This run uses the ASAP7 PDK with modified .lib files. The gates' delay, capacitance and power values were changed, so the results differ from those of the original ASAP7. The other PDK files (.lef, .gds, wire RC) are unchanged.

**config.mk**
```make
export PLATFORM = asap7
export DESIGN_NAME = ringosc_meas_ctrl
export DESIGN_NICKNAME = d
export VERILOG_FILES = /design/src/rtl/ringosc_meas_ctrl.sv
export SDC_FILE = /design/constraint.sdc
export NUM_CORES = 1
export LEC_CHECK = 0
export BUFFER_PORTS_ARGS = -buffer_cell BUFx2_ASAP7_75t_R
export CAP_MARGIN = 10
export CORE_UTILIZATION = 50
export CORNER = TC
export DETAILED_ROUTE_END_ITERATION = 10
export GPL_TIMING_DRIVEN = 0
export PLACE_DENSITY = 0.77
export SLEW_MARGIN = 25
export SYNTH_ARGS = -nofsm -noshare
export SYNTH_HDL_FRONTEND = slang
export SYNTH_SLANG_ARGS = --single-unit
export TC_NLDM_LIB_FILES = /design/modified/asap7sc7p5t_AO_RVT_TT_nldm_211120.lib /design/modified/asap7sc7p5t_INVBUF_RVT_TT_nldm_220122.lib /design/modified/asap7sc7p5t_OA_RVT_TT_nldm_211120.lib /design/modified/asap7sc7p5t_SIMPLE_RVT_TT_nldm_211120.lib /design/modified/asap7sc7p5t_SEQ_RVT_TT_nldm_220123.lib
```
**constraint.sdc**
```tcl
# times in ps, capacitances in fF
create_clock -name clk -period 420 [get_ports clk]
set_clock_uncertainty 20 [all_clocks]
set_input_delay 21 -clock clk [delete_from_list [all_inputs] [get_ports clk]]
set_output_delay 21 -clock clk [all_outputs]
set_load 0.5 [all_outputs]
```
**src/rtl/ringosc_meas_ctrl.sv**
```systemverilog
// Measurement sequencer for the ring oscillator: clears the divider, lets the ring settle,
// then counts synchronised rising edges of one divider tap over a programmed window.
module ringosc_meas_ctrl #(
  parameter int CNT_W         = 16,
  parameter int WIN_W         = 16,
  parameter int SYNC_STAGES   = 2,
  parameter int CLEAR_CYCLES  = 4,
  parameter int SETTLE_CYCLES = 8
) (
  input  logic             clk,
  input  logic             rst,
  input  logic             start,
  input  logic             abort,
  input  logic [WIN_W-1:0] window,
  input  logic             osc_tap,
  output logic             ring_ena,
  output logic             div_rst_n,
  output logic             busy,
  output logic             done,
  output logic [CNT_W-1:0] result,
  output logic             result_valid,
  output logic             overflow
);

  localparam logic [2:0] IDLE    = 3'd0;
  localparam logic [2:0] CLEAR   = 3'd1;
  localparam logic [2:0] SETTLE  = 3'd2;
  localparam logic [2:0] MEASURE = 3'd3;
  localparam logic [2:0] STOP    = 3'd4;

  localparam int PH_W  = $clog2(CLEAR_CYCLES + SETTLE_CYCLES + 1);
  localparam int TMR_W = (WIN_W > PH_W) ? WIN_W : PH_W;

  logic [2:0]             state_q, state_d;
  logic [TMR_W-1:0]       tmr_q, tmr_d;
  logic [WIN_W-1:0]       win_q;
  logic [CNT_W-1:0]       cnt_q, cnt_d;
  logic                   ovf_d;
  logic [SYNC_STAGES-1:0] sync_q;
  logic                   hist_q;
  logic                   rise;
  logic                   accept;

  assign rise   = sync_q[SYNC_STAGES-1] & ~hist_q;
  assign accept = (state_q == IDLE) && start;

  // One shared phase timer; it restarts from zero on every state change.
  always_comb begin
    state_d = state_q;
    tmr_d   = tmr_q + TMR_W'(1);
    case (state_q)
      IDLE: begin
        tmr_d = '0;
        if (start) state_d = CLEAR;
      end
      CLEAR: begin
        if (tmr_q == TMR_W'(CLEAR_CYCLES - 1)) begin
          state_d = SETTLE;
          tmr_d   = '0;
        end
      end
      SETTLE: begin
        if (tmr_q == TMR_W'(SETTLE_CYCLES - 1)) begin
          state_d = (win_q == '0) ? STOP : MEASURE;
          tmr_d   = '0;
        end
      end
      MEASURE: begin
        if (tmr_q == TMR_W'(win_q) - TMR_W'(1)) begin
          state_d = STOP;
          tmr_d   = '0;
        end
      end
      STOP: begin
        state_d = IDLE;
        tmr_d   = '0;
      end
      default: begin
        state_d = IDLE;
        tmr_d   = '0;
      end
    endcase
    if (abort && (state_q != IDLE)) begin
      state_d = IDLE;
      tmr_d   = '0;
    end
  end

  always_comb begin
    cnt_d = cnt_q;
    ovf_d = overflow;
    if (accept) begin
      cnt_d = '0;
      ovf_d = 1'b0;
    end else if ((state_q == MEASURE) && rise) begin
      if (&cnt_q) ovf_d = 1'b1;
      else        cnt_d = cnt_q + CNT_W'(1);
    end
  end

  // Outputs decode the next state so they line up with the state they describe.
  always_ff @(posedge clk) begin
    if (rst) begin
      state_q      <= IDLE;
      tmr_q        <= '0;
      win_q        <= '0;
      cnt_q        <= '0;
      sync_q       <= '0;
      hist_q       <= 1'b0;
      ring_ena     <= 1'b0;
      div_rst_n    <= 1'b0;
      busy         <= 1'b0;
      done         <= 1'b0;
      result       <= '0;
      result_valid <= 1'b0;
      overflow     <= 1'b0;
    end else begin
      state_q   <= state_d;
      tmr_q     <= tmr_d;
      cnt_q     <= cnt_d;
      overflow  <= ovf_d;
      sync_q    <= {sync_q[SYNC_STAGES-2:0], osc_tap};
      hist_q    <= sync_q[SYNC_STAGES-1];
      if (accept) win_q <= window;
      ring_ena  <= (state_d == SETTLE) || (state_d == MEASURE);
      div_rst_n <= (state_d != CLEAR);
      busy      <= (state_d != IDLE);
      done      <= (state_d == STOP);
      if (state_d == STOP) begin
        result       <= cnt_d;
        result_valid <= 1'b1;
      end else if (accept) begin
        result_valid <= 1'b0;
      end
    end
  end

endmodule
```
**asap7_excerpts/config.mk**
```make
# From asap7/config.mk (excerpt)
# The design's config.mk overrides what is set with ?=.
export DONT_USE_CELLS          = *x1p*_ASAP7* *xp*_ASAP7*
export DONT_USE_CELLS          += SDF* ICG*
export IO_PLACER_H             ?= M4
export IO_PLACER_V             ?= M5
export MIN_ROUTING_LAYER       ?= M2
export MIN_CLK_ROUTING_LAYER   ?= M4
export MAX_ROUTING_LAYER       ?= M7
```
**asap7_excerpts/tech.lef**
```lef
# From asap7/lef/asap7_tech_1x_201209.lef (excerpt)
LAYER M2
  TYPE ROUTING ;
  DIRECTION HORIZONTAL ;
  WIDTH 0.018 ;
  PITCH 0.045 0.036 ;
END M2
LAYER M3
  TYPE ROUTING ;
  DIRECTION VERTICAL ;
  PITCH 0.036 ;
  WIDTH 0.018 ;
END M3
LAYER M4
  TYPE ROUTING ;
  DIRECTION HORIZONTAL ;
  PITCH 0.048 ;
  WIDTH 0.024 ;
END M4
LAYER M5
  TYPE ROUTING ;
  DIRECTION VERTICAL ;
  PITCH 0.048 ;
  WIDTH 0.024 ;
END M5
LAYER M6
  TYPE ROUTING ;
  DIRECTION HORIZONTAL ;
  PITCH 0.064 ;
  WIDTH 0.032 ;
END M6
LAYER M7
  TYPE ROUTING ;
  DIRECTION VERTICAL ;
  PITCH 0.064 ;
  WIDTH 0.032 ;
  TYPE ROUTING ;
  DIRECTION VERTICAL ;
END M7
# From asap7/lef/asap7sc7p5t_28_R_1x_220121a.lef (excerpt)
SITE asap7sc7p5t
  CLASS CORE ;
  SIZE 0.054 BY 0.270 ;
END asap7sc7p5t
```
**asap7_excerpts/setRC.tcl**
```tcl
# From asap7/setRC.tcl (excerpt)
# kohm/um and fF/um, for estimates until the routed wires are extracted.
set_layer_rc -layer M2 -resistance 4.62311E-02 -capacitance 1.84542E-01
set_layer_rc -layer M3 -resistance 3.63251E-02 -capacitance 1.53955E-01
set_layer_rc -layer M4 -resistance 2.03083E-02 -capacitance 1.89434E-01
set_layer_rc -layer M5 -resistance 1.93005E-02 -capacitance 1.71593E-01
set_layer_rc -layer M6 -resistance 1.18619E-02 -capacitance 1.76146E-01
set_layer_rc -layer M7 -resistance 1.25311E-02 -capacitance 1.47030E-01
set_wire_rc -signal -resistance 3.23151E-02 -capacitance 1.73323E-01
set_wire_rc -clock -resistance 5.13971E-02 -capacitance 1.44549E-01
```
**asap7_excerpts/modified/cells.lib**
```liberty
/* modified .lib: these are not the original PDK's values */
/* An excerpt, not the whole library; the values are the modified ones that the flow read. Cells:
   for some kinds of gate, the type with the most total area after synthesis of run 1. Some cells of
   the worst setup path after synthesis of run 1 are included. Some of that path's arcs have their
   delay table, with only the index points near the path's slews and loads. Of an arc's conditions,
   only those that set its delay on the path are kept. Further tables are examples, with their first
   few index points only. All files have the units and conditions of the first. Other cells,
   attributes and tables are omitted. */
/* /design/modified/asap7sc7p5t_AO_RVT_TT_nldm_211120.lib (modified) */
library (asap7sc7p5t_AO_RVT_TT_nldm_211120) {
  delay_model : table_lookup;
  capacitive_load_unit (1,ff);
  leakage_power_unit : "1pW";
  time_unit : "1ps";
  voltage_unit : "1V";
  input_threshold_pct_fall : 50;
  input_threshold_pct_rise : 50;
  nom_voltage : 0.7;
  output_threshold_pct_fall : 50;
  output_threshold_pct_rise : 50;
  slew_lower_threshold_pct_fall : 10;
  slew_lower_threshold_pct_rise : 10;
  slew_upper_threshold_pct_fall : 90;
  slew_upper_threshold_pct_rise : 90;
  lu_table_template (delay_template_7x7_x1) {
    variable_1 : input_net_transition;
    variable_2 : total_output_net_capacitance;
  }
  cell (AOI22x1_ASAP7_75t_R) {
    area : 0.1458;
    leakage_power () {
      value : 178.105;
    }
    pin (Y) {
      direction : output;
      function : "(!A1 * !B1) + (!A1 * !B2) + (!A2 * !B1) + (!A2 * !B2)";
      max_capacitance : 46.08;
      timing () {
        related_pin : "A2";
        timing_sense : negative_unate;
        timing_type : combinational;
        when : "(A1 * !B1 * B2)";
        cell_rise (delay_template_7x7_x1) {
          index_1 ("5, 10, 20, 40");
          index_2 ("0.72, 1.44, 2.88");
          values ( \
            "11.9672, 15.041, 21.0439", \
            "13.4863, 16.5926, 22.5811", \
            "16.7495, 19.8433, 25.8941", \
            "21.6005, 25.7312, 32.8032" \
          );
        }
      }
    }
    pin (A1) {
      direction : input;
      capacitance : 1.12481;
    }
    pin (A2) {
      direction : input;
      capacitance : 1.26574;
    }
    pin (B1) {
      direction : input;
      capacitance : 1.02633;
    }
    pin (B2) {
      direction : input;
      capacitance : 1.17742;
    }
  }
}
/* /design/modified/asap7sc7p5t_INVBUF_RVT_TT_nldm_220122.lib (modified) */
library (asap7sc7p5t_INVBUF_RVT_TT_nldm_211120) {
  lu_table_template (delay_template_7x7_x1) {
    variable_1 : input_net_transition;
    variable_2 : total_output_net_capacitance;
  }
  power_lut_template (power_template_7x7_x1) {
    variable_1 : input_transition_time;
    variable_2 : total_output_net_capacitance;
  }
  cell (BUFx12f_ASAP7_75t_R) {
    area : 0.26244;
    leakage_power () {
      value : 810.36;
    }
    pin (Y) {
      direction : output;
      function : "A";
      max_capacitance : 368.64;
      timing () {
        related_pin : "A";
        timing_sense : positive_unate;
        timing_type : combinational;
        cell_fall (delay_template_7x7_x1) {
          index_1 ("5, 10, 20");
          index_2 ("11.52, 23.04, 46.08");
          values ( \
            "21.4056, 25.9339, 33.964", \
            "23.5615, 28.1121, 36.1474", \
            "27.5778, 32.0968, 40.1368" \
          );
        }
      }
    }
    pin (A) {
      direction : input;
      capacitance : 1.94459;
    }
  }
  cell (INVx1_ASAP7_75t_R) {
    area : 0.04374;
    leakage_power () {
      value : 107.433;
    }
    pin (Y) {
      direction : output;
      function : "!A";
      max_capacitance : 46.08;
      timing () {
        related_pin : "A";
        timing_sense : negative_unate;
        timing_type : combinational;
        cell_rise (delay_template_7x7_x1) {
          index_1 ("5, 10, 20");
          index_2 ("0.72, 1.44, 2.88");
          values ( \
            "8.84115, 12.5968, 19.9366", \
            "11.1352, 14.8684, 22.1605", \
            "14.8393, 19.5438, 27.0907" \
          );
        }
      }
      internal_power () {
        related_pin : "A";
        rise_power (power_template_7x7_x1) {
          index_1 ("5, 10, 20");
          index_2 ("0.72, 1.44, 2.88");
          values ( \
            "0.134949, 0.13848, 0.140866", \
            "0.129023, 0.132354, 0.133374", \
            "0.126945, 0.129051, 0.133237" \
          );
        }
      }
    }
    pin (A) {
      direction : input;
      capacitance : 0.632327;
    }
  }
}
/* /design/modified/asap7sc7p5t_OA_RVT_TT_nldm_211120.lib (modified) */
library (asap7sc7p5t_OA_RVT_TT_nldm_211120) {
  lu_table_template (delay_template_7x7_x1) {
    variable_1 : input_net_transition;
    variable_2 : total_output_net_capacitance;
  }
  cell (OA211x2_ASAP7_75t_R) {
    area : 0.11664;
    leakage_power () {
      value : 175.875;
    }
    pin (Y) {
      direction : output;
      function : "(A1 * B * C) + (A2 * B * C)";
      max_capacitance : 92.16;
      timing () {
        related_pin : "B";
        timing_sense : positive_unate;
        timing_type : combinational;
        when : "(A1 * A2 * C)";
        cell_fall (delay_template_7x7_x1) {
          index_1 ("5, 10");
          index_2 ("1.44, 2.88, 5.76");
          values ( \
            "49.4769, 55.1297, 64.1934", \
            "51.9379, 57.6381, 66.6483" \
          );
        }
      }
    }
    pin (A1) {
      direction : input;
      capacitance : 0.488092;
    }
    pin (A2) {
      direction : input;
      capacitance : 0.516908;
    }
    pin (B) {
      direction : input;
      capacitance : 0.393812;
    }
    pin (C) {
      direction : input;
      capacitance : 0.404454;
    }
  }
}
/* /design/modified/asap7sc7p5t_SIMPLE_RVT_TT_nldm_211120.lib (modified) */
library (asap7sc7p5t_SIMPLE_RVT_TT_nldm_211120) {
  lu_table_template (delay_template_7x7_x1) {
    variable_1 : input_net_transition;
    variable_2 : total_output_net_capacitance;
  }
  power_lut_template (power_template_7x7_x1) {
    variable_1 : input_transition_time;
    variable_2 : total_output_net_capacitance;
  }
  cell (AND3x1_ASAP7_75t_R) {
    area : 0.08748;
    leakage_power () {
      value : 218.649;
    }
    pin (Y) {
      direction : output;
      function : "(A * B * C)";
      max_capacitance : 46.08;
    }
    pin (A) {
      direction : input;
      capacitance : 0.53078;
    }
    pin (B) {
      direction : input;
      capacitance : 0.497714;
    }
    pin (C) {
      direction : input;
      capacitance : 0.497061;
    }
  }
  cell (AND5x1_ASAP7_75t_R) {
    area : 0.11664;
    pin (Y) {
      direction : output;
      function : "(A * B * C * D * E)";
      max_capacitance : 368.64;
      timing () {
        related_pin : "B";
        timing_sense : positive_unate;
        timing_type : combinational;
        cell_fall (delay_template_7x7_x1) {
          index_1 ("10, 20");
          index_2 ("5.76, 11.52");
          values ( \
            "28.4977, 42.5659", \
            "31.3002, 45.3744" \
          );
        }
      }
    }
    pin (A) {
      direction : input;
      capacitance : 0.463909;
    }
    pin (B) {
      direction : input;
      capacitance : 0.420896;
    }
    pin (C) {
      direction : input;
      capacitance : 0.420061;
    }
    pin (D) {
      direction : input;
      capacitance : 0.421356;
    }
    pin (E) {
      direction : input;
      capacitance : 0.454522;
    }
  }
  cell (MAJx2_ASAP7_75t_R) {
    area : 0.13122;
    leakage_power () {
      value : 204.507;
    }
    pin (Y) {
      direction : output;
      function : "(A * B) + (A * C) + (B * C)";
      max_capacitance : 92.16;
      timing () {
        related_pin : "A";
        timing_sense : positive_unate;
        timing_type : combinational;
        cell_rise (delay_template_7x7_x1) {
          index_1 ("5, 10");
          index_2 ("1.44, 2.88");
          values ( \
            "26.6039, 31.3247", \
            "28.4149, 33.1263" \
          );
        }
      }
    }
    pin (A) {
      direction : input;
      capacitance : 0.597618;
    }
    pin (B) {
      direction : input;
      capacitance : 1.12771;
    }
    pin (C) {
      direction : input;
      capacitance : 0.95901;
    }
  }
  cell (NAND2x1_ASAP7_75t_R) {
    area : 0.08748;
    leakage_power () {
      value : 143.24;
    }
    pin (Y) {
      direction : output;
      function : "(!A) + (!B)";
      max_capacitance : 46.08;
      timing () {
        related_pin : "A";
        timing_sense : negative_unate;
        timing_type : combinational;
        cell_rise (delay_template_7x7_x1) {
          index_1 ("5, 10");
          index_2 ("0.72, 1.44");
          values ( \
            "7.67905, 9.87256", \
            "8.94845, 11.214" \
          );
        }
      }
      internal_power () {
        related_pin : "B";
        rise_power (power_template_7x7_x1) {
          index_1 ("5, 10");
          index_2 ("0.72, 1.44");
          values ( \
            "0.199712, 0.207656", \
            "0.191855, 0.198079" \
          );
        }
      }
    }
    pin (A) {
      direction : input;
      capacitance : 0.92087;
    }
    pin (B) {
      direction : input;
      capacitance : 0.921008;
    }
  }
  cell (NOR2x1_ASAP7_75t_R) {
    area : 0.08748;
    leakage_power () {
      value : 151.816;
    }
    pin (Y) {
      direction : output;
      function : "(!A * !B)";
      max_capacitance : 46.08;
      timing () {
        related_pin : "A";
        timing_sense : negative_unate;
        timing_type : combinational;
        cell_rise (delay_template_7x7_x1) {
          index_1 ("5, 10");
          index_2 ("0.72, 1.44, 2.88");
          values ( \
            "6.93212, 9.02769, 13.156", \
            "8.05518, 10.1673, 14.3171" \
          );
        }
      }
    }
    pin (A) {
      direction : input;
      capacitance : 0.86117;
    }
    pin (B) {
      direction : input;
      capacitance : 0.874775;
    }
  }
  cell (OR3x1_ASAP7_75t_R) {
    area : 0.08748;
    leakage_power () {
      value : 183.743;
    }
    pin (Y) {
      direction : output;
      function : "(A) + (B) + (C)";
      max_capacitance : 46.08;
      timing () {
        related_pin : "A";
        timing_sense : positive_unate;
        timing_type : combinational;
        cell_rise (delay_template_7x7_x1) {
          index_1 ("5, 10");
          index_2 ("0.72, 1.44");
          values ( \
            "11.309, 13.9102", \
            "12.7333, 15.3297" \
          );
        }
      }
    }
    pin (A) {
      direction : input;
      capacitance : 0.550103;
    }
    pin (B) {
      direction : input;
      capacitance : 0.514348;
    }
    pin (C) {
      direction : input;
      capacitance : 0.514614;
    }
  }
  cell (XNOR2x1_ASAP7_75t_R) {
    area : 0.17496;
    pin (Y) {
      direction : output;
      function : "(A * B) + (!A * !B)";
      max_capacitance : 46.08;
      timing () {
        related_pin : "B";
        timing_sense : positive_unate;
        timing_type : combinational;
        when : "A";
        cell_fall (delay_template_7x7_x1) {
          index_1 ("40, 80");
          index_2 ("0.72, 1.44, 2.88");
          values ( \
            "37.6145, 40.8739, 46.8642", \
            "48.195, 51.5676, 57.5985" \
          );
        }
      }
    }
    pin (A) {
      direction : input;
      capacitance : 1.27643;
    }
    pin (B) {
      direction : input;
      capacitance : 1.27373;
    }
  }
  cell (XOR2x2_ASAP7_75t_R) {
    area : 0.16038;
    leakage_power () {
      value : 521.663;
    }
    pin (Y) {
      direction : output;
      function : "(A * !B) + (!A * B)";
      max_capacitance : 92.16;
    }
    pin (A) {
      direction : input;
      capacitance : 0.773503;
    }
    pin (B) {
      direction : input;
      capacitance : 0.816506;
    }
  }
}
/* /design/modified/asap7sc7p5t_SEQ_RVT_TT_nldm_220123.lib (modified) */
library (asap7sc7p5t_SEQ_RVT_TT_nldm_220123) {
  lu_table_template (delay_template_7x7) {
    variable_1 : input_net_transition;
    variable_2 : total_output_net_capacitance;
  }
  power_lut_template (passive_power_template_7x1) {
    variable_1 : input_transition_time;
  }
  cell (DFFHQNx1_ASAP7_75t_R) {
    area : 0.2916;
    leakage_power () {
      value : 298.658;
    }
    pin (QN) {
      direction : output;
      function : "IQN";
      max_capacitance : 46.08;
      timing () {
        related_pin : "CLK";
        timing_sense : non_unate;
        timing_type : rising_edge;
        cell_fall (delay_template_7x7) {
          index_1 ("5, 10, 20");
          index_2 ("2.88, 5.76");
          values ( \
            "71.3233, 86.3592", \
            "73.4266, 88.4629", \
            "77.3847, 92.4248" \
          );
        }
      }
    }
    pin (CLK) {
      direction : input;
      capacitance : 0.474736;
      internal_power () {
        when : "(!D * !QN)";
        fall_power (passive_power_template_7x1) {
          index_1 ("5, 10");
          values ( \
            "0.768942, 0.764343" \
          );
        }
      }
    }
    pin (D) {
      direction : input;
      capacitance : 0.558822;
    }
    ff (IQN,IQNN) {
      clocked_on : "CLK";
      next_state : "!D";
    }
  }
}
```
The following results are with the modified .lib, not the original.
### After elaboration in Yosys (flattened, before gate mapping)

Cells that the tools add are included.
W data, S select, Z words.

* add/subtract/negate cells: 3
* magnitude comparators: 0
* muxes and demuxes: 16
* bitwise logic cells: 2
* equal/unequal tests: 10
* multipliers: 0
* reductions and logical operators: 13
* div/mod/pow operators: 0
* shifts and indexed selects: 0

Operators with widths (count)
* $mux W16: 6
* $pmux W16 S3: 1
* $add A16 B1 Y16 const B: 2
* $mux W3: 6
* $reduce_and A17 Y1: 1
* $eq A16 B16 Y1: 1
* $eq A16 B2 Y1 const B: 1
* $eq A16 B3 Y1 const B: 1
* $logic_not A16 Y1: 1
* $reduce_and A16 Y1: 1
* $sub A16 B1 Y16 const B: 1
* $eq A3 B2 Y1 const B: 4
* $pmux W3 S4: 1
* $reduce_bool A3 Y1: 2
* $reduce_or A2 Y1: 2
* $eq A3 B1 Y1 const B: 1
* $eq A3 B3 Y1 const B: 1
* $logic_and A1 B1 Y1: 3
* $logic_not A3 Y1: 1
* $ne A3 B1 Y1 const B: 1
* $mux W1: 2
* $reduce_bool A2 Y1: 1
* $and A1 B1 Y1: 1
* $logic_or A1 B1 Y1: 1
* $not A1 Y1: 1

* output and inout port bits: 22
* memories kept: 0
* RAM bits: 0
* latch bits: 0
* memory bits (read-only): 0
* logic and storage cells: 57
* flip-flop bits (word level): 76

### Logic depth before layout (Yosys ltp)

Gate-level depths: netlist of run 1.

* depth in word-level cells: 7
* depth in mapped cells: 12
* depth with buffers taken out: 8

### Worst setup path after synthesis of run 1

Ideal clock, no wire load.

* path type: register to register
* from: register tmr_q[8]
* to: register result[0]
* clock period less this slack: 421.1 ps
* setup time: 26.0 ps
* setup slack: -1.1 ps
* cell stages (with the launch flop): 11
* required time: 374.0 ps
* arrival time: 375.1 ps
* cells stage by stage: DFFHQNx1 XNOR2x1 AO21x1 OA211x2 OA211x2 AND5x1 AO31x2 AO21x1 BUFx6f BUFx12f AOI22x1

* cells in the longest elaborated chain, start to end: 5
* elaborated cells on any way between the ends: 9
* classes of those cells: 4 x eq/ne; 5 x mux

Ends and longest elaborated chain
* start: declaration: RTL line 35 `logic [TMR_W-1:0] tmr_q, tmr_d;`
* start signal: assignment: RTL line 119 `tmr_q <= tmr_d;`
* $eq A16 B16 Y1 (tied with other cells): RTL line 69 `if (tmr_q == TMR_W'(win_q) - TMR_W'(1)) begin`
* $mux W3, on equally long branches: RTL line 69, 57, 63
* $pmux W3 S4 *: RTL line 51 `case (state_q)`
* $mux W3 *: RTL line 83 `if (abort && (state_q != IDLE)) begin`
* $eq A3 B3 Y1 *: RTL line 129 `if (state_d == STOP) begin`
* end signal: assignment: RTL line 130 `result <= cnt_d;`
* end: declaration: RTL line 20 `output logic [CNT_W-1:0] result,`

Every way passes the cells marked *; elsewhere a longest branch is shown, timed or not.
A chain may end at the register's enable or synchronous reset.

### Worst setup path after layout of run 1

* from: register win_q[1]
* to: register result[13]

* cells in the longest elaborated chain, start to end: 6
* elaborated cells on any way between the ends: 9
* classes of those cells: 1 x add/sub; 2 x eq/ne; 5 x mux; 1 x reduce/logical

Ends and longest elaborated chain
* start: declaration: RTL line 36 `logic [WIN_W-1:0] win_q;`
* start signal: assignment: RTL line 124 `if (accept) win_q <= window;`
* $sub A16 B1 Y16 or $logic_not A16 Y1 (tied branches): RTL line 69, 64
* $eq A16 B16 Y1 or $mux W3 (tied branches): RTL line 69, 64
* $mux W3, on equally long branches: RTL line 69, 63
* $pmux W3 S4 *: RTL line 51
* $mux W3 *: RTL line 83
* $eq A3 B3 Y1 *: RTL line 129

Marked as above.

### Use of the excerpt's cells after synthesis of run 1

Instances and area
* DFFHQNx1: count 74, area of all instances 21.578 sq um
* NAND2x1: count 40, area of all instances 3.499 sq um
* INVx1: count 66, area of all instances 2.887 sq um
* XOR2x2: count 16, area of all instances 2.566 sq um
* AOI22x1: count 17, area of all instances 2.479 sq um
* AND3x1: count 25, area of all instances 2.187 sq um
* OA211x2: count 18, area of all instances 2.100 sq um
* OR3x1: count 20, area of all instances 1.750 sq um
* AND5x1: count 7, area of all instances 0.816 sq um
* BUFx12f: count 3, area of all instances 0.787 sq um
* NOR2x1: count 8, area of all instances 0.700 sq um
* XNOR2x1: count 1, area of all instances 0.175 sq um
* MAJx2: count 1, area of all instances 0.131 sq um
* other types (25): count 131, area of all instances 14.755 sq um
* all cells: count 427, area of all instances 56.410 sq um

### Cell delays on the worst setup path before layout of run 1

Ideal clock, no wire load.

* path type: register to register
* clock arrival at the launching flip-flop: 0.0 ps

Arcs
* DFFHQNx1: timing arc CLK->QN, edges rise->fall, input slew 0.0 ps, output load 3.57 fF, arc delay 72.8 ps, output arrival 72.8 ps
* XNOR2x1: timing arc B->Y, edges fall->fall, input slew 47.6 ps, output load 1.72 fF, arc delay 44.1 ps, output arrival 116.9 ps
* AO21x1: timing arc B->Y, edges fall->fall, input slew 30.0 ps, output load 0.39 fF, arc delay 26.6 ps, output arrival 143.5 ps
* OA211x2: timing arc B->Y, edges fall->fall, input slew 8.6 ps, output load 0.40 fF, arc delay 47.1 ps, output arrival 190.7 ps
* OA211x2: timing arc C->Y, edges fall->fall, input slew 16.9 ps, output load 0.82 fF, arc delay 55.4 ps, output arrival 246.1 ps
* AND5x1: timing arc B->Y, edges fall->fall, input slew 19.0 ps, output load 1.07 fF, arc delay 19.6 ps, output arrival 265.6 ps
* AO31x2: timing arc A3->Y, edges fall->fall, input slew 8.7 ps, output load 0.60 fF, arc delay 20.5 ps, output arrival 286.1 ps
* AO21x1: timing arc A2->Y, edges fall->fall, input slew 6.9 ps, output load 1.00 fF, arc delay 21.6 ps, output arrival 307.7 ps
* BUFx6f: timing arc A->Y, edges fall->fall, input slew 12.7 ps, output load 9.01 fF, arc delay 26.5 ps, output arrival 334.2 ps
* BUFx12f: timing arc A->Y, edges fall->fall, input slew 17.2 ps, output load 12.04 fF, arc delay 26.6 ps, output arrival 360.9 ps
* AOI22x1: timing arc A2->Y, edges fall->rise, input slew 14.5 ps, output load 0.56 fF, arc delay 14.3 ps, output arrival 375.1 ps

* arrival time: 375.1 ps
* required time: 374.0 ps
* setup slack: -1.1 ps

The following results are with the modified .lib, not the original.
==> out/qor.txt, run 1 <==
Fin. Hold Viols: 0
Xor/xnor share of the synthesized area: 7.444%
Avg Cell Area, Syn: 0.1321 sq um
WHS: 16.85 ps
Top FF cell, synth: DFFHQNx1
Dpl cell area: 61.67 sq um
TritonCTS clock tree: built
# DRC: 0
Sequential fraction of the synthesis area: 38.25%
Via Count: 4170
Seq cells post-synth: 74
Total power draw: 0.5040 mW
Critical Path Source Type: flip-flop
Dpl cells: 546
Post-synthesis cell type count: 38
R2r setup slk: -10 ps
Vias in the first global route: 3990
Area grow syn2layout: 24.24%
Die height: 12.62 um
Worst hold path class: primary input to flip-flop
R2R depth: 11
Cell Rows: 39
Vias per inst: 6.425
MaxCap Viol Count: 0
YS warnings: 1
Synth Instances: 427
Worst vdd ir: 4.007 mV
Post-route setup TNS: -182.7 ps
Core region area: 111.5 sq um
Share of cells above drive strength 1: 43.78%
Final wirelength: 1064 um
Average wire per standard cell: 1.639 um
Clk buf depth: 2
Worst setup margin: -9.844 ps
Gr ovfl total: 0
Clk root buf: BUFx2
Adder-Cell Fraction of Synth Area: 0.2326%
Worst r2r src: win_q[1]$_SDFFE_PP0P_
Clock latency on the worst-skew pair: 79 ps
Number of nets at the end of the flow: 587
Complex-gate fraction of the synthesized area: 17.19%
Dpl ws: -25.91 ps
Syn nets: 448
Worst Hold Path Cells: 6
Largest net degree at the start of global routing: 14
Ys async rst share: 0%
Fmax achieved: 2.326 GHz
Drt first pass iters: 4
Run status: complete, but fails checks
Worst rel slew slack: 76.79%
Hold EP: state_q[1]$_SDFF_PP0_
First-pass GRT wire length: 1742 um
Final min period: 429.8 ps
Initial core utilization: 50.61%
Period utilization: 102.3%
Crit path max fanout: 7
Number of diodes: 0
Clock-pin slew on the worst setup and hold paths: 45 ps
IO buf count: 41
Fin util: 62.89%
Antenna-violating nets left: 0
Total track usage: 8.359%
Slew @ Worst Pin: 74.27 ps
Crit path launch: win_q[1]$_SDFFE_PP0P_
Leakage: 95.20 nW
CTS buffer count: 9
Failing checks: setup timing
CTS H-Tree Depth: 3
Most frequent cells in the layout: BUFx2 (122), DFFHQNx1 (74), INVx1 (66)
CTS sink cnt: 74
DIE AREA: 159.3 sq um
Hold Startpoint: abort
I/O Pins: 43
Iteration-0 DRC Markers: 96
Combinational family with the most area after synthesis: simple AND/OR/NAND/NOR gates
CP endpoint kind: flip-flop
CP required: 457 ps
R2R Path End: result[13]$_SDFFE_PP0P_
RSZ-0062 raised after global routing: yes
Commonest non-fill, non-tap cell in the layout: BUFx2
Die width: 12.62 um
Non-Filler Instances: 649
Design Area, Final: 70.09 sq um
DP HPWL: 758.2 um
Simple-Gate Fraction of Synth Area: 27.78%
Max Slew Vio Count: 0
Mapped Area: 56.41 sq um
Final Setup Violations: 32
Placer Congestion: 0.5378
Worst Path Arrival: 467 ps
Crit path kind: flip-flop to flip-flop
FILL cells: 547
PwrDens: 7191 nW/um^2
-- power by group --
group / switching, mW / internal, mW / leakage, nW
sequential: 0.00483 / 0.287 / 21.3
combinational: 0.0397 / 0.0559 / 72.0
clock: 0.0783 / 0.0385 / 1.99
total: 0.123 / 0.381 / 95.2
-- routing by layer --
layer | track usage, % | up-vias | routed length (um)
M7 | 0 | - | 0
M6 | 0 | 0 | 0
M5 | 2.676 | 0 | 28
M4 | 2.837 | 39 | 91
M3 | 17.01 | 194 | 527
M2 | 18.24 | 2217 | 416
M1 | - | 1720 | -
-- critical path, cell delays in order, from the launching register on --
cell and delay [ps]:
DFFHQNx1 78, BUFx3 32, XOR2x2 46, NOR3x1 12, OA22x2 37, OA211x2 55
AND5x1 19, AO31x2 21, AO21x1 22, BUFx6f 26, BUFx12f 24, AOI22x1 15
-- sequential cells by signal, summed over array words and instances, names as in the netlist --
signal	flops
overflow	1
busy	1
div_rst_n	1
tmr_q	16
done	1
hist_q	1
cnt_q	16
win_q	16
state_q	2
result_valid	1
result	16
sync_q	2
-- logic make-up (layout without fill, tap and decap cells) --
family / count (synthesis) / in the layout
DFF: 74 / 74
AOI/OAI and AO/OA: 78 / 78
and+or+nand+nor: 164 / 164
adders and majority gates: 1 / 1
xor gates and xnor gates: 26 / 26
buffers and inverters: 84 / 228
-- synth_stat cells, drive strengths merged (2+ instances only) --
| library cell | instances | share of area [%] |
|---|---|---|
| OA21 | 5 | 0.90 |
| NAND3 | 5 | 1.4 |
| OR3 | 20 | 3.1 |
| NOR2 | 8 | 1.2 |
| AO21 | 9 | 1.4 |
| NAND2 | 41 | 6.5 |
| OR4 | 3 | 0.54 |
| OA211 | 18 | 3.7 |
| AND4 | 13 | 2.4 |
| AND2 | 19 | 3.0 |
| AO221 | 2 | 0.52 |
| BUF | 18 | 4.0 |
| DFFHQN | 74 | 38 |
| AO32 | 2 | 0.41 |
| XNOR2 | 9 | 2.6 |
| AND3 | 26 | 4.1 |
| NOR3 | 4 | 1.1 |
| AOI211 | 2 | 0.62 |
| AOI22 | 17 | 4.4 |
| AND5 | 7 | 1.4 |
| XOR2 | 17 | 4.9 |
| AOI21 | 10 | 2.1 |
| INV | 66 | 5.1 |
| OAI21 | 10 | 2.1 |
| OR2 | 15 | 2.3 |
| OR5 | 3 | 0.62 |
-- final cells by class --
cell class                 instances  area [sq um]  share of cell area (%)
multi-input combinational        269         29.70                   42.38
sequential                        74         21.58                   30.79
timing repair buffer             128         10.10                   14.42
inverter                          66         2.887                   4.119
tap                               78         2.274                   3.245
buffer                            18         2.245                   3.204
clock buffer                      10        0.8019                   1.144
clock inverter                     6        0.4957                  0.7073
-- how the worst max path moves through the flow --
| stage | slack, ps | end | cells past startpoint |
|---|---|---|---|
| global route | -19 | result[8]$_SDFFE_PP0P_ | 10 |
| detailed placement | -26 | tmr_q[13]$_SDFF_PP0_ | 9 |
| finish | -10 | result[13]$_SDFFE_PP0P_ | 11 |
| global placement | -25 | tmr_q[11]$_SDFF_PP0_ | 11 |
| CTS | -9 | result[9]$_SDFFE_PP0P_ | 10 |
| floorplan | -1 | result[10]$_SDFFE_PP0P_ | 11 |
-- what timing repair did --
item | 4_1_cts | 5_1_grt
hold buffers | 60 | 2
hold endpoints to repair | 58 | 2
endpoints found under the setup margin | 32 | 29
resized for setup | 4 | 2
pin swaps | 10 | 4
setup buffers | 15 | 8
gates cloned | 1 | 1
No activity file was read; power rests on OpenSTA's default activity.
==> run 2: changes to the inputs <==
--- a/config.mk
+++ b/config.mk
@@ -7,11 +7,13 @@
 export LEC_CHECK = 0
 export BUFFER_PORTS_ARGS = -buffer_cell BUFx2_ASAP7_75t_R
 export CAP_MARGIN = 10
+export CORE_MARGIN = 2
 export CORE_UTILIZATION = 50
 export CORNER = TC
 export DETAILED_ROUTE_END_ITERATION = 10
 export GPL_TIMING_DRIVEN = 0
-export PLACE_DENSITY = 0.77
+export MAX_ROUTING_LAYER = M5
+export PLACE_DENSITY = 0.83
 export SLEW_MARGIN = 25
 export SYNTH_ARGS = -nofsm -noshare
 export SYNTH_HDL_FRONTEND = slang
The following results are with the modified .lib, not the original.
==> out/qor.txt, run 2 (synthesized netlist as in run 1, its figures left out) <==
Run status: complete, but fails checks
Failing checks: setup timing
Cell Rows: 38 (-2.6%)
Clock latency on the worst-skew pair: 76 ps (-3 ps)
Dpl ws: -27.31 ps (-1.405 ps)
Slew @ Worst Pin: 87.37 ps (+13.10 ps)
Average wire per standard cell: 1.788 um (+9.1%)
# DRC: 0 (unchanged)
Reg area: 21.58 sq um (unchanged)
Dpl cells: 544 (-0.37%)
Worst hold path class: primary input to flip-flop
Core region area: 108.0 sq um (-3.1%)
Total track usage: 8.485% (+0.13 points)
Number of nets at the end of the flow: 586 (-0.17%)
Worst Path Arrival: 469 ps (+3 ps)
Non-Filler Instances: 646 (-0.46%)
CTS H-Tree Depth: 3 (unchanged)
DP HPWL: 809.2 um (+6.7%)
CTS sink cnt: 74 (unchanged)
Crit path kind: flip-flop to flip-flop
Multi-input gate area: 29.73 sq um (about the same)
Sw Ratio: 22.26% (-2.1 points)
Worst rel slew slack: 72.70% (-4.1 points)
Gr ovfl total: 0 (unchanged)
Drt first pass iters: 2 (-2)
PwrDens: 7824 nW/um^2 (+8.8%)
Leakage: 96.26 nW (+1.1%)
Vias in the first global route: 4023 (+0.83%)
Clock-pin slew on the worst setup and hold paths: 45 ps (about the same)
MaxCap Viol Count: 0 (unchanged)
RSZ-0062 raised after global routing: yes
Worst vdd ir: 3.805 mV (-5.1%)
Dpl cell area: 61.62 sq um (about the same)
Clk pwr share: 29.9% (+6.7 points)
Clk buf depth: 2 (unchanged)
WHS: 6.122 ps (-10.72 ps)
Max Slew Vio Count: 0 (unchanged)
Period utilization: 103.0% (+0.62 points)
CTS buffer count: 9 (unchanged)
I/O Pins: 43 (unchanged)
First-pass GRT wire length: 1839 um (+5.6%)
Sequential fraction of design power: 52.5% (-5.3 points)
FILL cells: 468 (-14%)
Fin. Hold Viols: 0 (unchanged)
Crit path max fanout: 5 (-2)
Critical Path Source Type: flip-flop
CP required: 457 ps (about the same)
Post-route setup TNS: -215.0 ps (-32.22 ps)
Worst setup margin: -12.47 ps (-2.623 ps)
DIE AREA: 213.8 sq um (+34%)
Final wirelength: 1155 um (+8.6%)
Design Area, Final: 70.86 sq um (+1.1%)
Die width: 14.62 um (+16%)
Crit-path max cell delay: 89 ps (+11 ps)
Commonest non-fill, non-tap cell in the layout: BUFx2
Initial core utilization: 52.21% (+1.6 points)
Number of diodes: 0 (unchanged)
IO buf count: 41 (unchanged)
P_sw: 0.1234 mW (+0.45%)
Fmax achieved: 2.312 GHz (-0.61%)
Final min period: 432.5 ps (+2.623 ps)
Share of cells above drive strength 1: 44.04% (+0.25 points)
CP endpoint kind: flip-flop
TritonCTS clock tree: built
Die height: 14.62 um (+16%)
Most frequent cells in the layout: BUFx2 (119), DFFHQNx1 (74), INVx1 (66)
Largest net degree at the start of global routing: 14 (unchanged)
Placer Congestion: 0.5938 (+10%)
Fin util: 65.59% (+2.7 points)
Logic pwr share: 17.6% (-1.4 points)
Final Setup Violations: 32 (unchanged)
Internal power: 0.4309 mW (+13%)
Antenna-violating nets left: 0 (unchanged)
Iteration-0 DRC Markers: 87 (-9.4%)
Total power draw: 0.5544 mW (+10%)
Vias per inst: 6.505 (+1.2%)
Clk root buf: BUFx2
Area grow syn2layout: 25.61%
Worst path cell trace: XNOR2x1, AO21x1, OA211x2, OA211x2, AND5x1, AO31x2, AO21x1, BUFx6f, BUFx6f, AOI22x1
Via Count: 4202 (+0.77%)
Worst path slowest cell: DFFHQNx1
[run 2: changes by cell type in the layout (fill, tap and decap cells not counted), sizes merged]
cell,change
BUF,+2
CKINVDC,+1
INV,-4
[run 2: worst max-delay path, delay by kind of cell (launching register included)]
| kind | cells | cell delay (ps) |
|---|---|---|
| AOI/OAI and AO/OA | 6 | 187 |
| xor gates and xnor gates | 1 | 45 |
| buffers and inverters | 2 | 50 |
| DFF | 1 | 89 |
| and+or+nand+nor | 1 | 20 |
[run 2: power groups by stage]
stage / registers, mW / logic [mW] / clock network [mW]
finish: 0.291 / 0.0974 / 0.166
global route: 0.291 / 0.101 / 0.174
CTS: 0.291 / 0.0943 / 0.167
detailed placement: 0.306 / 0.0749 / 0
global placement: 0.305 / 0.0740 / 0
floorplan: 0.305 / 0.0646 / 0
[run 2: repair_timing]
item / 4_1_cts / 5_1_grt
setup buffers: 21 / 4
endpoints found under the setup margin: 32 / 32
endpoints found under the hold margin: 58 / 4
hold buffers: 55 / 4
gates resized for setup: 8 / 1
pin swaps: 6 / 4
cloned: 2 / 0
[run 2: layout make-up]
type	instances	share of cell area [%]
clock buffers	13	2.428
clock inverters	3	0.6790
flip-flops and latches	74	30.45
plain buffers	18	3.169
multi-input cells	269	41.95
well taps	76	3.128
inverters	66	4.074
repair buffers	127	14.12
[run 2: path summary, 6_finish.rpt]
| check | endpoint | depth (start not counted) | slack [ps] | from |
|---|---|---|---|---|
| worst max register to register | result[2]$_SDFFE_PP0P_ | 10 | -12 | win_q[8]$_SDFFE_PP0P_ |
| worst max-delay path | result[2]$_SDFFE_PP0P_ | 10 | -12 | win_q[8]$_SDFFE_PP0P_ |
| worst min-delay path | win_q[11]$_SDFFE_PP0P_ | 4 | 6 | window[11] |
| worst min register to register | hist_q$_SDFF_PP0_ | 1 | 41 | sync_q[1]$_SDFF_PP0_ |
[run 2: per-layer routing]
metal,global-route usage (%),wire length [um]
M4,2.285,98
M5,1.640,30
M3,13.65,589
M6,-,0
M7,-,0
M2,13.99,436
==> run 3: changes to the inputs <==
--- a/config.mk
+++ b/config.mk
@@ -7,6 +7,7 @@
 export LEC_CHECK = 0
 export BUFFER_PORTS_ARGS = -buffer_cell BUFx2_ASAP7_75t_R
 export CAP_MARGIN = 10
+export CORE_ASPECT_RATIO = 1.1
 export CORE_MARGIN = 2
 export CORE_UTILIZATION = 50
 export CORNER = TC
The following results are with the modified .lib, not the original.
==> out/qor.txt, run 3 (synthesized netlist as in run 1, its figures left out) <==
Fin util: 63.47% (-2.1 points)
M2 Wirelength: 433 um (-0.69%)
Fmax achieved: 2.320 GHz (+0.32%)
Worst rel slew slack: 77.07% (+4.4 points)
Worst Path Arrival: 470 ps (about the same)
Gr ovfl total: 0 (unchanged)
Commonest non-fill, non-tap cell in the layout: BUFx2
Vias in the first global route: 3939 (-2.1%)
Length of routed M3 wiring: 562 um (-4.6%)
CTS sink cnt: 74 (unchanged)
Clk root buf: BUFx4
Core region area: 108.5 sq um (+0.40%)
CP required: 459 ps (+2 ps)
Sequential fraction of design power: 56.5% (+4.0 points)
Worst path slowest cell: DFFHQNx1
Die width: 14.13 um (-3.4%)
Final min period: 431.1 ps (-1.378 ps)
Initial core utilization: 52.00% (-0.21 points)
Crit-path most repeated cell: OA211x2
First-pass GRT wire length: 1831 um (-0.44%)
Run status: complete, but fails checks
Most frequent cells in the layout: BUFx2 (93), DFFHQNx1 (74), INVx1 (66)
Post-route setup TNS: -268.7 ps (-53.78 ps)
TritonCTS clock tree: built
Cell Rows: 40 (+5.3%)
Number of nets at the end of the flow: 566 (-3.4%)
Average wire per standard cell: 1.771 um (-0.94%)
Worst path cell trace: BUFx3, XOR2x2, AOI21x1, OA211x2, OA211x2, AND5x1, AOI211x1, OA21x2, BUFx6f, AND3x1
Vias per inst: 6.529 (+0.38%)
Fin. Hold Viols: 0 (unchanged)
Area grow syn2layout: 22.05%
Worst vdd ir: 3.973 mV (+4.4%)
Placer Congestion: 0.6018 (+1.3%)
Crit path kind: flip-flop to flip-flop
PwrDens: 7514 nW/um^2 (-4.0%)
Via Count: 4107 (-2.3%)
FILL cells: 519 (+11%)
Max Slew Vio Count: 0 (unchanged)
Clock latency on the worst-skew pair: 74 ps (-2 ps)
Worst setup margin: -11.09 ps (+1.378 ps)
CP endpoint kind: flip-flop
Drt first pass iters: 4 (+2)
Die height: 15.14 um (+3.5%)
Crit-path max cell delay: 74 ps (-15 ps)
# DRC: 0 (unchanged)
Slew @ Worst Pin: 73.38 ps (-13.99 ps)
R2R depth: 10 (unchanged)
Worst r2r src: win_q[6]$_SDFFE_PP0P_
Sw Ratio: 23.02% (+0.76 points)
Final Setup Violations: 32 (unchanged)
P_sw: 0.1191 mW (-3.5%)
Iteration-0 DRC Markers: 64 (-26%)
Worst Hold Path Cells: 4 (unchanged)
CTS buffer count: 9 (unchanged)
R2r setup slk: -11 ps (about the same)
Number of diodes: 0 (unchanged)
I/O Pins: 43 (unchanged)
MaxCap Viol Count: 0 (unchanged)
R2R Path End: tmr_q[4]$_SDFF_PP0_
RSZ-0062 raised after global routing: yes
DIE AREA: 213.9 sq um (about the same)
Share of cells above drive strength 1: 41.71% (-2.3 points)
Period utilization: 102.6% (-0.33 points)
Total track usage: 8.483% (about the same)
Failing checks: setup timing
Antenna-violating nets left: 0 (unchanged)
M4 Routed Length: 98 um (unchanged)
Internal power: 0.3981 mW (-7.6%)
Largest net degree at the start of global routing: 13 (-1)
Clock-pin slew on the worst setup and hold paths: 29 ps (-16 ps)
CTS H-Tree Depth: 3 (unchanged)
Leakage: 93.75 nW (-2.6%)
DP HPWL: 810 um (about the same)
Crit path launch: win_q[6]$_SDFFE_PP0P_
Logic pwr share: 17.7% (about the same)
Critical Path Source Type: flip-flop
Worst hold path class: primary input to flip-flop
Final wirelength: 1114 um (-3.5%)
Crit path max fanout: 6 (+1)
IO buf count: 41 (unchanged)
CP Capture Point: tmr_q[4]$_SDFF_PP0_
Clk buf depth: 2 (unchanged)
Clk pwr share: 25.8% (-4.1 points)
-- run 3: worst min path at each step --
stage,start,to,slack (ps)
4_1_cts,window[15],win_q[15]$_SDFFE_PP0P_,5
3_3_place_gp,rst,sync_q[1]$_SDFF_PP0_,13
2_1_floorplan,osc_tap,sync_q[0]$_SDFF_PP0_,0.9
3_5_place_dp,rst,sync_q[1]$_SDFF_PP0_,14
5_1_grt,window[11],win_q[11]$_SDFFE_PP0P_,2
6_report,window[15],win_q[15]$_SDFFE_PP0P_,6
-- run 3: layout make-up --
type | instances | area [sq um] | area share [%]
buffer | 18 | 2.245 | 3.261
clock buffer | 11 | 1.123 | 1.631
clock inverter | 4 | 0.3499 | 0.5083
inverter | 66 | 2.887 | 4.193
multi-input combinational | 269 | 29.71 | 43.16
sequential | 74 | 21.58 | 31.34
tap | 80 | 2.333 | 3.388
timing repair buffer | 107 | 8.617 | 12.52
-- run 3: metrics by stage --
step	instances	cell area, sq um	setup slack (ps)	power [mW]	hold slack [ps]
floorplan	427	56.41	-0.9747	0.3691	0.8727
global placement	548	61.73	-22.99	0.3789	13.30
detailed placement	548	61.73	-25.17	0.3802	13.80
CTS	628	68.61	-7.972	0.5157	4.952
global route	629	68.85	-25.80	0.5283	2.434
finish	629	68.85	-11.09	0.5173	6.142
-- run 3: worst max-delay path, delay by kind of cell, from the launching register on --
family | cells | cell delay (ps)
XOR/XNOR | 1 | 47
AND/OR/NAND/NOR | 2 | 42
buffers and inverters | 2 | 58
flip-flops | 1 | 74
AO/OA/AOI/OAI | 5 | 173
-- run 3: power groups by stage --
stage | clock (mW) | combinational (mW) | sequential [mW]
floorplan | 0 | 0.0646 | 0.305
global route | 0.140 | 0.0956 | 0.292
CTS | 0.133 | 0.0902 | 0.292
global placement | 0 | 0.0734 | 0.305
finish | 0.133 | 0.0918 | 0.292
detailed placement | 0 | 0.0747 | 0.306
-- run 3: metal layers --
| layer | global-route usage [%] | share of wire (%) | up-vias |
|---|---|---|---|
| M1 | - | - | 1677 |
| M2 | 14.12 | 39 | 2218 |
| M3 | 13.44 | 50 | 186 |
| M4 | 2.501 | 8.8 | 26 |
| M5 | 1.453 | 1.8 | 0 |
| M6 | - | 0 | 0 |
| M7 | - | 0 | - |
-- run 3: repair_timing --
item	CTS	global route
endpoints found under the setup margin	23	35
pin swaps	9	1
setup buffers	20	1
endpoints found under the hold margin	48	0
resized for setup	5	5
hold buffers	42	0
cloned	3	0
